File: src/rtl/mem_channel_arbiter.sv
// Arbitrates NUM_CH requesters onto one registered memory port (round-robin or fixed priority).
// Grant is registered one cycle after the request; ch_acknowledge follows mem_acknowledge by one cycle, with a timeout fallback.
module mem_channel_arbiter #(
  parameter  int NUM_CH      = 4,
  parameter  int DATA_W      = 128,
  parameter  int ADDR_W      = 26,
  parameter  int ARB_MODE    = 0,
  parameter  int TIMEOUT_CYC = 1024,
  localparam int BE_W        = DATA_W / 8
) (
  input  logic                     clk,
  input  logic                     reset,
  input  logic [NUM_CH*ADDR_W-1:0] ch_address,
  input  logic [NUM_CH*BE_W-1:0]   ch_byte_enable,
  input  logic [NUM_CH-1:0]        ch_read,
  input  logic [NUM_CH-1:0]        ch_write,
  input  logic [NUM_CH*DATA_W-1:0] ch_write_data,
  output logic [NUM_CH-1:0]        ch_acknowledge,
  output logic [NUM_CH-1:0]        ch_error,
  output logic [DATA_W-1:0]        ch_read_data,
  output logic [ADDR_W-1:0]        mem_address,
  output logic [BE_W-1:0]          mem_byte_enable,
  output logic                     mem_read,
  output logic                     mem_write,
  output logic [DATA_W-1:0]        mem_write_data,
  input  logic                     mem_acknowledge,
  input  logic [DATA_W-1:0]        mem_read_data,
  output logic [2:0]               grant_id,
  output logic                     busy,
  output logic [15:0]              txn_count
);

  typedef enum logic [1:0] {IDLE, ISSUE, RESP} state_t;

  localparam int PW = $clog2(NUM_CH);
  localparam int TW = (TIMEOUT_CYC > 1) ? $clog2(TIMEOUT_CYC) : 1;

  state_t            state, state_nx;
  logic [PW-1:0]     rr_ptr, base, idx, win;
  logic [TW-1:0]     tmo_cnt;
  logic              err, tmo_hit, any_pend, sel_wr;
  logic [NUM_CH-1:0] pend;
  logic [ADDR_W-1:0] sel_addr;
  logic [BE_W-1:0]   sel_be;
  logic [DATA_W-1:0] sel_wdata;

  assign pend     = ch_read | ch_write;
  assign any_pend = |pend;
  assign tmo_hit  = (TIMEOUT_CYC != 0) && (tmo_cnt == TW'(TIMEOUT_CYC - 1));

  // Scan downward from the farthest offset so the nearest pending channel at/after base wins.
  always_comb begin
    base = (ARB_MODE != 0) ? '0 : rr_ptr;
    idx  = '0;
    win  = '0;
    for (int i = NUM_CH - 1; i >= 0; i--) begin
      idx = PW'((int'(base) + i) % NUM_CH);
      if (pend[idx]) win = idx;
    end
  end

  always_comb begin
    sel_addr  = '0;
    sel_be    = '0;
    sel_wdata = '0;
    sel_wr    = 1'b0;
    for (int k = 0; k < NUM_CH; k++) begin
      if (win == PW'(k)) begin
        sel_addr  = ch_address[k*ADDR_W +: ADDR_W];
        sel_be    = ch_byte_enable[k*BE_W +: BE_W];
        sel_wdata = ch_write_data[k*DATA_W +: DATA_W];
        sel_wr    = ch_write[k];
      end
    end
  end

  always_comb begin
    state_nx = state;
    case (state)
      IDLE:    if (any_pend) state_nx = ISSUE;
      ISSUE:   if (mem_acknowledge || tmo_hit) state_nx = RESP;
      RESP:    state_nx = IDLE;
      default: state_nx = IDLE;
    endcase
  end

  always_ff @(posedge clk or posedge reset) begin
    if (reset) state <= IDLE;
    else       state <= state_nx;
  end

  always_ff @(posedge clk or posedge reset) begin
    if (reset) begin
      rr_ptr          <= '0;
      tmo_cnt         <= '0;
      err             <= 1'b0;
      grant_id        <= '0;
      mem_address     <= '0;
      mem_byte_enable <= '0;
      mem_write_data  <= '0;
      mem_read        <= 1'b0;
      mem_write       <= 1'b0;
      ch_read_data    <= '0;
      txn_count       <= '0;
    end else begin
      case (state)
        IDLE: if (any_pend) begin
          grant_id        <= 3'(win);
          rr_ptr          <= (win == PW'(NUM_CH - 1)) ? '0 : win + 1'b1;
          mem_address     <= sel_addr;
          mem_byte_enable <= sel_be;
          mem_write_data  <= sel_wdata;
          mem_write       <= sel_wr;
          mem_read        <= ~sel_wr;
          tmo_cnt         <= '0;
          err             <= 1'b0;
        end
        ISSUE: begin
          // An acknowledge on the final timeout cycle still counts as a normal completion.
          if (mem_acknowledge) begin
            mem_read  <= 1'b0;
            mem_write <= 1'b0;
            if (mem_read) ch_read_data <= mem_read_data;
          end else if (tmo_hit) begin
            mem_read     <= 1'b0;
            mem_write    <= 1'b0;
            ch_read_data <= '0;
            err          <= 1'b1;
          end else begin
            tmo_cnt <= tmo_cnt + 1'b1;
          end
        end
        RESP:    txn_count <= txn_count + 16'd1;
        default: ;
      endcase
    end
  end

  assign busy           = (state != IDLE);
  assign ch_acknowledge = (state == RESP) ? (NUM_CH'(1) << grant_id) : '0;
  assign ch_error       = (state == RESP && err) ? (NUM_CH'(1) << grant_id) : '0;

endmodule

File: config.mk
export PLATFORM = asap7
export DESIGN_NAME = mem_channel_arbiter
export DESIGN_NICKNAME = d
export VERILOG_FILES = /design/src/rtl/mem_channel_arbiter.sv
export SDC_FILE = /design/constraint.sdc
export NUM_CORES = 1
export LEC_CHECK = 0
export ABC_AREA = 1
export BUFFER_PORTS_ARGS = -buffer_cell BUFx4_ASAP7_75t_R
export CAP_MARGIN = 30
export CORE_AREA = 0.5 0.5 39 39.2
export CORNER = BC
export DETAILED_ROUTE_END_ITERATION = 16
export DIE_AREA = 0 0 39.5 39.7
export GPL_TIMING_DRIVEN = 0
export PLACE_DENSITY = 0.5
export REMOVE_ABC_BUFFERS = 1
export SKIP_LAST_GASP = 1
export SYNTH_ARGS = -nofsm -noshare
export SYNTH_HDL_FRONTEND = slang
export SYNTH_SLANG_ARGS = --single-unit
File: constraint.sdc
# times in ps, capacitances in fF
create_clock -name clk -period 1474 [get_ports clk]
set_input_delay 147.4 -clock clk [delete_from_list [all_inputs] [get_ports clk]]
set_output_delay 147.4 -clock clk [all_outputs]
set_load 3 [all_outputs]
# Word-level counts from Yosys, hierarchy flattened
# Cells that the tools add are included.
# word_totals
elab_cells	103
in_bits	819
output_inout_bits	328
regBits	333
# classes
n_reduce_logical	14
shift	1
eq_ne	13
bitwise_logic	2
magnitude_cmp	4
n_addsub	6
n_mux	51
# ops
op	n
2-to-1 mux 128 bit	7
2-to-1 mux 26 bit	4
2-to-1 mux 16 bit	4
2-to-1 mux 10 bit	3
one-hot mux 10 bit (2 select lines)	1
adder 16 x 1 -> 16 bit, second input constant	1
2-to-1 mux 1 bit	15
2-to-1 mux 2 bit	7
< comparator 2 x 3 -> 1 bit, second input constant	4
inequality test 2 bit, second input constant	6
adder 10 x 1 -> 10 bit, second input constant	1
== test 10 bit, second input constant	1
binary-select mux 1 bit (select 2 bit)	4
2-to-1 mux 4 bit	2
AND reduction 4 bit	2
== test 2 bit, second input constant	3
one-hot mux 1 bit (2 select lines)	3
AND reduction 3 bit	2
nonzero test 2 bit	3
adder 2 x 1 -> 2 bit, second input constant	2
adder 2 bit, second input constant	2
== test 2 x 1 -> 1 bit, second input constant	2
zero test 2 bit	2
OR 4 bit	1
other kinds (8)	9

# Longest topological paths before layout
# Gate-level depths: netlist (run 1).
# logic_depth
word_depth	15
depth_mapped	15
depth_no_buf	12

# Worst setup path before layout (run 1)
# OpenSTA, ideal clock, no wires.
# synth_timing
path_kind	input to register
startpoint	input port ch_write[0]
endpoint	register mem_address[22]
slack_ps	1127.2
n_path_buf	2
arrival_ps	331.8
setup_time_ps	15.1
stages	12
required_ps	1458.9
path_cell_list	OAI21x1 -> AOI21x1 -> NOR2x1 -> INVx1 -> OAI21x1 -> NOR2x1 -> NOR2x2 -> BUFx12f -> BUFx12f -> AND3x1 -> NOR2x1 -> AOI21x1
# synth_between
elab_chain_len	12
word_cells_on_any_way	23
classes_between	eq/ne (3); mux (16); bitwise (1); reduce/logical (3)
# synth_rtl
element	line	rtl
start, declared	16	input logic [NUM_CH-1:0] ch_write,
OR 4 bit *	47	assign pend = ch_read | ch_write;
binary-select mux 1 bit (select 2 bit)	58	if (pend[idx]) win = idx;
2-to-1 mux 1 bit (implied by the code)	58	
2-to-1 mux 2 bit (4 in series)	58	
zero test 2 bit	68	if (win == PW'(k)) begin
2-to-1 mux 26 bit (4 in series)	68	
end signal, assigned	110	mem_address <= sel_addr;
end, declared	21	output logic [ADDR_W-1:0] mem_address,
# Every way passes the cells marked *; elsewhere a longest branch is shown, timed or not. The select of a mux whose other input is x is not followed.
# A chain may end at the register's enable or synchronous reset.

# Worst setup path after layout (run 1)
# layout_timing
startpoint	register rr_ptr[0], in the netlist base[0]
endpoint	register mem_address[11]
# layout_between
elab_chain_len	12
word_cells_on_any_way	23
classes_between	add/sub (3); eq/ne (3); mux (16); reduce/logical (1)
# layout_rtl
element	line	rtl
start, declared	39	logic [PW-1:0] rr_ptr, base, idx, win;
start signal, assigned	109	rr_ptr <= (win == PW'(NUM_CH - 1)) ? '0 : win + 1'b1;
adder 2 bit	57	idx = PW'((int'(base) + i) % NUM_CH);
binary-select mux 1 bit (select 2 bit)	58	
2-to-1 mux 1 bit (implied by the code)	58	
2-to-1 mux 2 bit (3 in series)	58	
2-to-1 mux 2 bit *	58	
zero test 2 bit	68	
2-to-1 mux 26 bit (3 in series)	68	
2-to-1 mux 26 bit *	68	
# Marked as above.

==> results of run 1 <==
## metal layers
layer	wire [um]	GRT usage
M7	0	0
M6	1	0
M5	1140	0.0488
M4	2260	0.0770
M3	5850	0.186
M2	5140	0.225
## worst max-delay path: stages, from the launching register on
cell and delay, ps:
DFFASRHQNx1 87, INVx3 34, OAI21x1 23, AOI21x1 17, NOR2x1 19, OAI21x1 9
NAND2x1 28, AOI21x1 47, BUFx10 32, BUFx10 21, BUFx10 22, BUFx6f 18
BUFx10 22, BUFx6f 19, NAND2x1 8, NAND2x1 11, NOR2x1 19, AOI21x1 13
## cells by family (layout without fill, tap and decap cells)
group / after synthesis / after routing / synth area share
XOR/XNOR: 22 / 22 / 0.0102
buffers and inverters: 745 / 1841 / 0.124
flip-flops: 333 / 333 / 0.365
AND/OR/NAND/NOR: 1137 / 1137 / 0.302
other: 2 / 334 / 0.000253
AO/OA/AOI/OAI: 573 / 573 / 0.199
## layout make-up
| class | count | area (um^2) | area share |
|---|---|---|---|
| clock buffers | 31 | 8.27 | 0.0165 |
| multi-input cells | 1732 | 177 | 0.353 |
| repair buffers | 1252 | 141 | 0.280 |
| flip-flops and latches | 333 | 126 | 0.251 |
| clock inverters | 6 | 0.510 | 0.00102 |
| well taps | 358 | 10.4 | 0.0208 |
| inverters | 552 | 24.3 | 0.0484 |
| tie cells | 334 | 14.6 | 0.0291 |
## synth_stat cells
| library cell | n | area [um^2] |
|---|---|---|
| INVx1 | 550 | 24.1 |
| BUFx2 | 117 | 8.53 |
| DFFASRHQNx1 | 333 | 126 |
| OR5x1 | 1 | 0.117 |
| BUFx6f | 14 | 2.04 |
| BUFx4 | 2 | 0.204 |
| AND3x1 | 142 | 12.4 |
| NOR3x1 | 2 | 0.321 |
| INVx3 | 1 | 0.0729 |
| OR4x1 | 128 | 13.1 |
| BUFx10 | 1 | 0.204 |
| BUFx4f | 9 | 1.05 |
| AND4x1 | 2 | 0.204 |
| XNOR2x2 | 4 | 0.642 |
| NAND2x1 | 400 | 35.0 |
| AND2x2 | 11 | 0.962 |
| BUFx3 | 35 | 3.06 |
| NOR2x2 | 5 | 0.729 |
| AO21x1 | 6 | 0.525 |
| TIEHIx1 | 1 | 0.0437 |
| BUFx5 | 1 | 0.117 |
| NAND2x2 | 6 | 0.875 |
| AND5x1 | 1 | 0.117 |
| OAI21x1 | 158 | 18.4 |
| TIELOx1 | 1 | 0.0437 |
| NAND3x1 | 32 | 5.13 |
| BUFx12f | 14 | 3.67 |
| NOR2x1 | 406 | 35.5 |
| OAI22x1 | 3 | 0.437 |
| AOI211x1 | 37 | 6.47 |
| AO32x1 | 1 | 0.117 |
| XOR2x2 | 18 | 2.89 |
| INVx2 | 1 | 0.0583 |
| OA21x2 | 3 | 0.306 |
| OR2x2 | 1 | 0.0875 |
| AOI21x1 | 365 | 42.6 |
## registers in the layout, summed over array words and instances, names as in the netlist
signal and count:
mem_write 1, ch_read_data 128, grant_id 2, state 2, mem_write_data 128, err 1, mem_address 26, mem_byte_enable 16
tmo_cnt 10, base 2, mem_read 1, txn_count 16
## worst min-delay path by stage
stage,endpoint,depth (start not counted),start
floorplan,ch_read_data[126]$_DFFE_PP0P_,1,ch_read_data[126]$_DFFE_PP0P_
global placement,ch_read_data[24]$_DFFE_PP0P_,1,ch_read_data[24]$_DFFE_PP0P_
detailed placement,ch_read_data[38]$_DFFE_PP0P_,1,ch_read_data[38]$_DFFE_PP0P_
CTS,ch_read_data[60]$_DFFE_PP0P_,1,ch_read_data[60]$_DFFE_PP0P_
global route,ch_read_data[1]$_DFFE_PP0P_,1,ch_read_data[1]$_DFFE_PP0P_
finish,ch_read_data[96]$_DFFE_PP0P_,1,ch_read_data[96]$_DFFE_PP0P_
## power groups by stage
stage / Sequential (mW) / Clock [mW] / Combinational [mW]
final: 0.644 / 0.298 / 2.82
after global placement: 0.639 / 0 / 3.85
after global routing: 0.652 / 0.314 / 2.95
after detailed placement: 0.653 / 0 / 2.83
after floorplan: 0.623 / 0 / 2.50
after CTS: 0.645 / 0.304 / 2.84
## through the flow
step | cell area [um^2] | instances
final | 502 | 4598
after global routing | 502 | 4598
after CTS | 502 | 4598
after detailed placement | 493 | 4561
after global placement | 469 | 4454
after floorplan | 342 | 2951
## layout by cell type, fill, tap and decap left out, types with 2 or more instances in the layout
| cell type | n |
|---|---|
| NAND2x2 | 6 |
| NOR3x1 | 2 |
| NOR2x1 | 406 |
| AND3x1 | 142 |
| DFFASRHQNx1 | 333 |
| INVx1 | 546 |
| XNOR2x2 | 4 |
| NAND3x1 | 32 |
| INVx4 | 3 |
| XOR2x2 | 18 |
| AOI211x1 | 37 |
| OR4x1 | 128 |
| BUFx4 | 1145 |
| AND4x1 | 2 |
| AOI21x1 | 365 |
| INVx3 | 7 |
| AND2x2 | 10 |
| BUFx10 | 47 |
| BUFx16f | 45 |
| OA21x2 | 3 |
| BUFx2 | 3 |
| BUFx12 | 6 |
| BUFx12f | 8 |
| BUFx8 | 4 |
| OAI22x1 | 3 |
| NOR2x2 | 5 |
| TIEHIx1 | 333 |
| AO21x1 | 6 |
| BUFx6f | 25 |
| OAI21x1 | 158 |
| NAND2x1 | 400 |
==> summary.md, run 1 <==
| Metric | Value |
|---|---|
| Status | `complete, no violations` |
| Share of cells above drive strength 1 | `0.317` |
| Initial core utilization | `0.233` |
| IO Port Bufs | `between 1000 and 1500` |
| Final WL | `between 10000 and 15000 um` |
| Post-synthesis sequential area ratio | `0.365` |
| Die width | `a little under 40 um` |
| Post-DP HPWL | `12200 um` |
| CP required | `between 1500 and 2000 ps` |
| Num CTS Buffers | `22` |
| Comb power frac | `0.749` |
| Fmax | `2000 MHz` |
| Total GRT Usage | `0.108` |
| Yosys cell types | `36` |
| Startpoint types | `flip-flop` |
| Die Y | `39.7 um` |
| Sequential power share | `0.171` |
| TritonCTS clock tree | `done` |
| Antenna diodes | `0` |
| Reg2reg end | `mem_address[11]$_DFFE_PP0P_` |
| Power, Total | `3.76 mW` |
| Tcrit/Tclk final | `0.340` |
| Layout Nets | `just over 5000` |
| CTS root buf | `BUFx8` |
| Worst Reg-to-Reg Cells | `17` |
| Clock transition at the registers of the reported paths | `16 ps` |
| CP Launch Point | `base[0]$_DFFE_PP0P_` |
| Pint | `1.87 mW` |
| Critical path class | `reg2reg` |
| Hold WC Path Type | `reg2reg` |
| Layout area overhead | `45.0%` |
| Syn. warnings | `1` |
| Synthesized cell area | `approximately 350 um^2` |
| #FFs+latches synth | `333` |
| Core area | `between 1000 and 1500 um^2` |
| Iter 0 DRT Violations | `slightly above 500` |
| Die area | `1570 um^2` |
| Global-route wire length before repair | `between 15000 and 20000 um` |
| Reg2Reg Launch Point | `base[0]$_DFFE_PP0P_` |
| Worst slew pin tran | `250 ps` |
| Max-slew violations | `0` |
| Post-route ant nets | `0` |
| Max_cap viols | `0` |
| Leak | `277 nW` |
| Final setup vio count | `0` |
| Postcts setup bufs | `0` |
| Post-CTS Hold Fix Bufs | `0` |
| First-pass detailed-route iteration total | `4` |
| Vias/cell | `6.67` |
| DR vias | `approximately 31000` |
| Slew Limit Headroom | `0.218` |
| Pin count of the biggest net entering global routing | `67` |
| Setup TNS | `0 ps` |
| Fin util | `0.338` |
| Final GP Congestion | `0.611` |
| Setup crit end | `mem_address[11]$_DFFE_PP0P_` |
| CTS sink count | `approximately 330` |
| Sw Ratio | `0.502` |
| Crit path DAT | `561 ps` |
| Sw Pwr | `1.89 mW` |
| Clock latency on the worst-skew pair | `78 ps` |
| Clock power share | `0.079` |
| R2r setup slk | `between 900 and 1000 ps` |
| Mapped Cells | `2812` |
| Htree depth | `1` |
| Peak VDD IR | `2.04 mV` |
| Wire per inst | `3.13 um` |
| Layout fillers | `7473` |
| PD cells | `approximately 7500 nW/um^2` |
| RSZ-0062 raised after global routing | `false` |
| CP max FO | `12` |
| Post-route minimum period | `about 500 ps` |
| Syn avg cell area | `0.123 um^2` |
| Dpl ws | `938 ps` |
| Final worst slack | `973 ps` |
| Post-cts sizing count | `0` |
| Vias in the first global route | `between 20000 and 30000` |
| CTS Buffer Depth | `3` |
| WHS | `37.8 ps` |
| IO Count | `1147` |
| Critical Path End Type | `flip-flop` |
| Clock Skew | `8.73 ps` |
| GR Overflow Total | `0` |
| Remaining DRCs | `0` |
| Final Hold Fails | `0` |
| Row Count | `between 100 and 150` |
Note: power is estimated with default switching activity, not from simulation.
==> run 2, diff against run 1 <==
--- a/config.mk
+++ b/config.mk
@@ -13,7 +13,7 @@
 export DETAILED_ROUTE_END_ITERATION = 16
 export DIE_AREA = 0 0 39.5 39.7
 export GPL_TIMING_DRIVEN = 0
-export PLACE_DENSITY = 0.5
+export PLACE_DENSITY = 0.52
 export REMOVE_ABC_BUFFERS = 1
 export SKIP_LAST_GASP = 1
 export SYNTH_ARGS = -nofsm -noshare
==> constraint.sdc (replaced) <==
# times in ps, capacitances in fF
create_clock -name clk -period 460 [get_ports clk]
set_input_delay 46 -clock clk [delete_from_list [all_inputs] [get_ports clk]]
set_output_delay 46 -clock clk [all_outputs]
set_load 3 [all_outputs]
==> summary.md, run 2 (same netlist as run 1, synthesis figures left out) <==
| Metric | Value |
|---|---|
| Final non-filler cell area | `561 um^2 (+12%)` |
| DR vias | `34549 (+13%)` |
| Peak VDD IR | `7.96 mV (+290%)` |
| First-pass detailed-route iteration total | `4 (unchanged)` |
| Post-cts sizing count | `0 (unchanged)` |
| Row Count | `143 (unchanged)` |
| Crit path buffers/inverters | `5 (-2)` |
| Commonest non-fill, non-tap cell in the layout | `BUFx4` |
| GR Overflow Total | `0 (unchanged)` |
| Worst slew pin tran | `258 ps (+7.55 ps)` |
| Total GRT Usage | `0.109 (+0.00118)` |
| Vias in the first global route | `32248 (+16%)` |
| Worst Reg-to-Reg Cells | `14 (-3)` |
| CTS Buffer Depth | `3 (unchanged)` |
| Final WL | `14500 um (+1.0%)` |
| CTS root buf | `BUFx8` |
| Max incr delay on CP | `53 ps (-34 ps)` |
| Iter 0 DRT Violations | `520 (+0.58%)` |
| Crit path DAT | `503 ps (-57 ps)` |
| IO Port Bufs | `1145 (unchanged)` |
| Startpoint types | `flip-flop` |
| Leak | `312 nW (+13%)` |
| CP required | `521 ps (-1013 ps)` |
| Final setup vio count | `0 (unchanged)` |
| Reg2reg end | `mem_write_data[32]$_DFFE_PP0P_` |
| Post-DP HPWL | `11900 um (-1.9%)` |
| Antenna diodes | `0 (unchanged)` |
| Post-route ant nets | `0 (unchanged)` |
| Placed Area | `492 um^2 (-0.20%)` |
| Final GP Congestion | `0.611 (unchanged)` |
| Slew Limit Headroom | `0.194 (-0.0236)` |
| CP max FO | `40 (+28)` |
| Core area | `1480 um^2 (unchanged)` |
| Htree depth | `1 (unchanged)` |
| RSZ-0062 raised after global routing | `false` |
| Wire per inst | `2.68 um (-14%)` |
| Die width | `39.5 um (unchanged)` |
| Global-route wire length before repair | `20500 um (+3.7%)` |
| Max-slew violations | `0 (unchanged)` |
| WHS | `7.58 ps (-30.3 ps)` |
| Initial core utilization | `0.233 (unchanged)` |
| Crit-path cells | `BUFx6f > XNOR2x2 > AOI21x1 > NOR2x1 > OAI21x1 > NOR2x1 > NOR2x2 > BUFx16f > BUFx16f > BUFx16f > AND3x1 > NOR2x1 > AOI21x1 > BUFx2` |
| Clock Skew | `8.91 ps (+0.185 ps)` |
| Clock transition at the registers of the reported paths | `14 ps (-2 ps)` |
| Clock latency on the worst-skew pair | `77 ps (about the same)` |
| Fmax | `2260 MHz (+13%)` |
| IO Count | `1147 (unchanged)` |
| Tcrit/Tclk final | `0.962 (+0.622)` |
| Largest registers | `ch_read_data (128), mem_write_data (128), mem_address (26)` |
| PD cells | `22800 nW/um^2 (+200%)` |
| Worst path depth | `14 (-3)` |
| Max_cap viols | `0 (unchanged)` |
| TritonCTS clock tree | `done` |
| Most frequent cells in the layout | `BUFx4, BUFx2, INVx1, NOR2x1, NAND2x1` |
| R2r setup slk | `18 ps (-956 ps)` |
| Die area | `1570 um^2 (unchanged)` |
| Status | `complete, no violations` |
| Max stage delay cell, worst path | `DFFASRHQNx1` |
| Post-route minimum period | `442 ps (-58.4 ps)` |
| Die Y | `39.7 um (unchanged)` |
| Pin count of the biggest net entering global routing | `67 (unchanged)` |
| Remaining DRCs | `0 (unchanged)` |
| Layout Nets | `5870 (+16%)` |
| CTS sink count | `333 (unchanged)` |
| Setup crit end | `mem_write_data[32]$_DFFE_PP0P_` |
| Share of cells above drive strength 1 | `0.428 (+0.111)` |
| Critical Path End Type | `flip-flop` |
| Hold WC Path Type | `in2reg` |
| Num CTS Buffers | `21 (-4.5%)` |
| Vias/cell | `6.37 (-4.5%)` |
| Final Hold Fails | `0 (unchanged)` |
| Layout area overhead | `62.1%` |
| Reg2Reg Launch Point | `base[0]$_DFFE_PP0P_` |
| CP Launch Point | `base[0]$_DFFE_PP0P_` |
| Worst path top cell family by delay | `buffers and inverters` |
| Critical path class | `reg2reg` |
-- run 2: layout make-up --
| type | count | area [um^2] |
|---|---|---|
| flip-flops and latches | 333 | 126 |
| inverters | 552 | 24.3 |
| tie cells | 334 | 14.6 |
| multi-input cells | 1732 | 177 |
| well taps | 358 | 10.4 |
| repair buffers | 2077 | 200 |
| fillers | 7735 | 923 |
| clock inverters | 6 | 0.569 |
| clock buffers | 30 | 7.80 |
-- run 2: metal layers --
metal | global-route usage | wire [um]
M7 | 0 | 0
M6 | 0 | 0
M5 | 0.0310 | 748
M4 | 0.0665 | 2140
M3 | 0.205 | 6420
M2 | 0.234 | 5240
-- run 2: power breakdown --
| group | switching, mW | total [mW] | internal, mW | leakage [nW] |
|---|---|---|---|---|
| Clock | 0.437 | 0.922 | 0.485 | 8.12 |
| Combinational | 5.57 | 9.81 | 4.23 | 266 |
| Sequential | 0.261 | 2.07 | 1.81 | 38.1 |
| Total | 6.27 | 12.8 | 6.53 | 312 |
-- run 2: worst min path at each step --
stage	from	to	slack (ps)	depth (start not counted)
after global placement	ch_read_data[31]$_DFFE_PP0P_	ch_read_data[31]$_DFFE_PP0P_	38	1
after global routing	ch_write_data[67]	mem_write_data[67]$_DFFE_PP0P_	2	4
after detailed placement	ch_read_data[18]$_DFFE_PP0P_	ch_read_data[18]$_DFFE_PP0P_	38	1
after floorplan	ch_read_data[126]$_DFFE_PP0P_	ch_read_data[126]$_DFFE_PP0P_	37	1
final	ch_write_data[67]	mem_write_data[67]$_DFFE_PP0P_	8	4
after CTS	ch_write_data[422]	mem_write_data[38]$_DFFE_PP0P_	0.07	6
-- run 2: timing repair --
item / in CTS / in global routing
setup endpoints to repair: 38 / 36
endpoints found under the hold margin: 324 / 0
setup buffers: 3 / 2
hold buffers: 822 / 0
pin swaps: 0 / 1
-- run 2: through the flow --
step | power (mW) | setup slack [ps] | instances | util | setup TNS, ps
final | 12.8 | 17.5 | 5422 | 0.378 | 0
after global routing | 13.2 | 6.19 | 5422 | 0.378 | 0
after CTS | 12.8 | 1.82 | 5419 | 0.378 | 0
after detailed placement | 11.1 | -35.0 | 4558 | 0.332 | -733
after global placement | 9.30 | -1914 | 4454 | 0.316 | -589152
after floorplan | 8.01 | -1096 | 2951 | - | -317069
-- run 2: worst register-to-register path, delay by kind of cell, from the launching register on --
kind,cells,stage delay [ps]
buffers and inverters,5,171
and+or+nand+nor,5,127
DFF,1,53
xor gates and xnor gates,1,33
AOI/OAI and AO/OA,3,46
==> run 3, diff against run 2 <==
--- a/config.mk
+++ b/config.mk
@@ -12,8 +12,10 @@
 export CORNER = BC
 export DETAILED_ROUTE_END_ITERATION = 16
 export DIE_AREA = 0 0 39.5 39.7
+export GPL_ROUTABILITY_DRIVEN = 0
 export GPL_TIMING_DRIVEN = 0
 export PLACE_DENSITY = 0.52
+export RECOVER_POWER = 50
 export REMOVE_ABC_BUFFERS = 1
 export SKIP_LAST_GASP = 1
 export SYNTH_ARGS = -nofsm -noshare
==> summary.md, run 3 (same netlist as run 1, synthesis figures left out) <==
| Metric | Value |
|---|---|
| Critical Path End Type | `flip-flop` |
| Post-Place Cells | `4558 (unchanged)` |
| CP required | `521 ps (about the same)` |
| Final WL | `14500 um (-0.13%)` |
| Fmax | `2250 MHz (-0.24%)` |
| Clock transition at the registers of the reported paths | `14 ps (about the same)` |
| Hold depth | `4 (unchanged)` |
| Comb power frac | `0.766 (about the same)` |
| Iter 0 DRT Violations | `512 (-1.5%)` |
| Total GRT Usage | `0.109 (unchanged)` |
| Core area | `1480 um^2 (unchanged)` |
| Worst slew pin tran | `248 ps (-10.2 ps)` |
| Crit path DAT | `504 ps (about the same)` |
| Share of cells above drive strength 1 | `0.428 (about the same)` |
| Post-route ant nets | `0 (unchanged)` |
| Reg2reg end | `mem_write_data[32]$_DFFE_PP0P_` |
| PD cells | `22800 nW/um^2 (+0.23%)` |
| Power, Total | `12.8 mW (about the same)` |
| Post-DP HPWL | `11900 um (unchanged)` |
| HP Start | `ch_write_data[67]` |
| GR Overflow Total | `0 (unchanged)` |
| Row Count | `143 (unchanged)` |
| Die Y | `39.7 um (unchanged)` |
| Die area | `1570 um^2 (unchanged)` |
| CTS Buffer Depth | `3 (unchanged)` |
| Htree depth | `1 (unchanged)` |
| Clock power share | `0.072 (about the same)` |
| Sw Ratio | `0.490 (about the same)` |
| Vias in the first global route | `32248 (unchanged)` |
| Leak | `310 nW (-0.64%)` |
| Startpoint types | `flip-flop` |
| Reg2Reg Launch Point | `base[0]$_DFFE_PP0P_` |
| Die width | `39.5 um (unchanged)` |
| Sw Pwr | `6.27 mW (about the same)` |
| Most frequent cells in the layout | `BUFx4, BUFx2, INVx1, NOR2x1, NAND2x1` |
| Commonest non-fill, non-tap cell in the layout | `BUFx4` |
| Worst Reg-to-Reg Cells | `14 (unchanged)` |
| Final worst slack | `16.5 ps (-1.07 ps)` |
| Sequential power share | `0.162 (about the same)` |
| R2r setup slk | `16 ps (about the same)` |
| Tcrit/Tclk final | `0.964 (+0.00233)` |
| Remaining DRCs | `0 (unchanged)` |
| CTS sink count | `333 (unchanged)` |
| Hold WC Path Type | `in2reg` |
| Layout Nets | `5870 (unchanged)` |
| Pint | `6.52 mW (-0.12%)` |
| DR vias | `34545 (-0.012%)` |
| Layout area overhead | `61.6%` |
| Global-route wire length before repair | `20500 um (unchanged)` |
| First-pass detailed-route iteration total | `4 (unchanged)` |
| Wire per inst | `2.68 um (-0.13%)` |
| Final setup vio count | `0 (unchanged)` |
| Largest registers | `ch_read_data (128), mem_write_data (128), mem_address (26)` |
| Initial core utilization | `0.233 (unchanged)` |
| Antenna diodes | `0 (unchanged)` |
| IO Count | `1147 (unchanged)` |
| TritonCTS clock tree | `done` |
| Pin count of the biggest net entering global routing | `67 (unchanged)` |
| Post-route minimum period | `444 ps (+1.07 ps)` |
| Max_cap viols | `0 (unchanged)` |
| Peak VDD IR | `7.96 mV (about the same)` |
| Vias/cell | `6.37 (about the same)` |
| RSZ-0062 raised after global routing | `false` |
| Status | `complete, no violations` |
| Slew Limit Headroom | `0.226 (+0.0319)` |
| CP max FO | `40 (unchanged)` |
| Max-slew violations | `0 (unchanged)` |
| Hold Path End | `mem_write_data[67]$_DFFE_PP0P_` |
| Critical path class | `reg2reg` |
| Non-filler cells, final | `5422 (unchanged)` |
| CTS root buf | `BUFx8` |
| IO Port Bufs | `1145 (unchanged)` |
| Dpl ws | `-35.0 ps (unchanged)` |
| Final Hold Fails | `0 (unchanged)` |
| Clock Skew | `8.94 ps (+0.0277 ps)` |
| Clock latency on the worst-skew pair | `77 ps (about the same)` |
| Num CTS Buffers | `21 (unchanged)` |
-- run 3: per-stage QoR --
stage	TNS, ps	hold slack (ps)	utilization	instance area [um^2]
2_1_floorplan	-317069	36.9	-	342
3_3_place_gp	-589152	37.7	0.316	469
3_5_place_dp	-733	37.9	0.332	492
4_1_cts	0	0.0655	0.378	561
5_1_grt	0	1.53	0.377	560
6_report	0	7.53	0.377	560
-- run 3: final cells by class --
class / count / area (um^2)
clock buffers: 30 / 7.80
clock inverters: 6 / 0.569
fillers: 7745 / 925
inverters: 552 / 24.3
multi-input cells: 1732 / 177
flip-flops and latches: 333 / 126
well taps: 358 / 10.4
tie cells: 334 / 14.6
repair buffers: 2077 / 199
-- run 3: power groups by stage --
stage / clock [mW] / sequential, mW / combinational (mW)
after floorplan: 0 / 2.13 / 5.89
after global placement: 0 / 2.14 / 7.15
after detailed placement: 0 / 2.10 / 9.02
after CTS: 0.943 / 2.07 / 9.76
after global routing: 0.970 / 2.09 / 10.2
final: 0.921 / 2.07 / 9.80
-- run 3: worst max-delay path by stage --
stage | start | endpoint | slack [ps]
global placement | base[0]$_DFFE_PP0P_ | mem_write_data[109]$_DFFE_PP0P_ | -1914
global route | base[0]$_DFFE_PP0P_ | mem_write_data[11]$_DFFE_PP0P_ | 6
floorplan | ch_write[1] | mem_read$_DFFE_PP0P_ | -1096
finish | base[0]$_DFFE_PP0P_ | mem_write_data[32]$_DFFE_PP0P_ | 16
CTS | base[0]$_DFFE_PP0P_ | mem_write_data[11]$_DFFE_PP0P_ | 2
detailed placement | base[0]$_DFFE_PP0P_ | mem_write_data[109]$_DFFE_PP0P_ | -35
-- run 3: per-layer routing --
metal	GRT usage	wire, um	up-vias	share of wire
M2	0.234	5210	18496	0.36
M4	0.0665	2150	585	0.15
M1	-	-	12901	-
M6	0	0	0	0
M3	0.205	6410	2563	0.44
M5	0.0310	747	0	0.051
M7	0	0	-	0
-- run 3: what timing repair did --
action                     4_1_cts  5_1_grt
hold buffers                   822        0
hold endpoints to repair       324        0
gates resized for setup          0        0
pin swaps                        0        1
setup buffers                    3        2
setup endpoints to repair       38       36
-- run 3: critical path: stages (launching register included) --
cell and delay (ps):
DFFASRHQNx1 53, BUFx6f 22, XNOR2x2 31, AOI21x1 15, NOR2x1 12, OAI21x1 21
NOR2x1 24, NOR2x2 30, BUFx16f 26, BUFx16f 28, BUFx16f 32, AND3x1 32
NOR2x1 13, AOI21x1 10, BUFx2 15
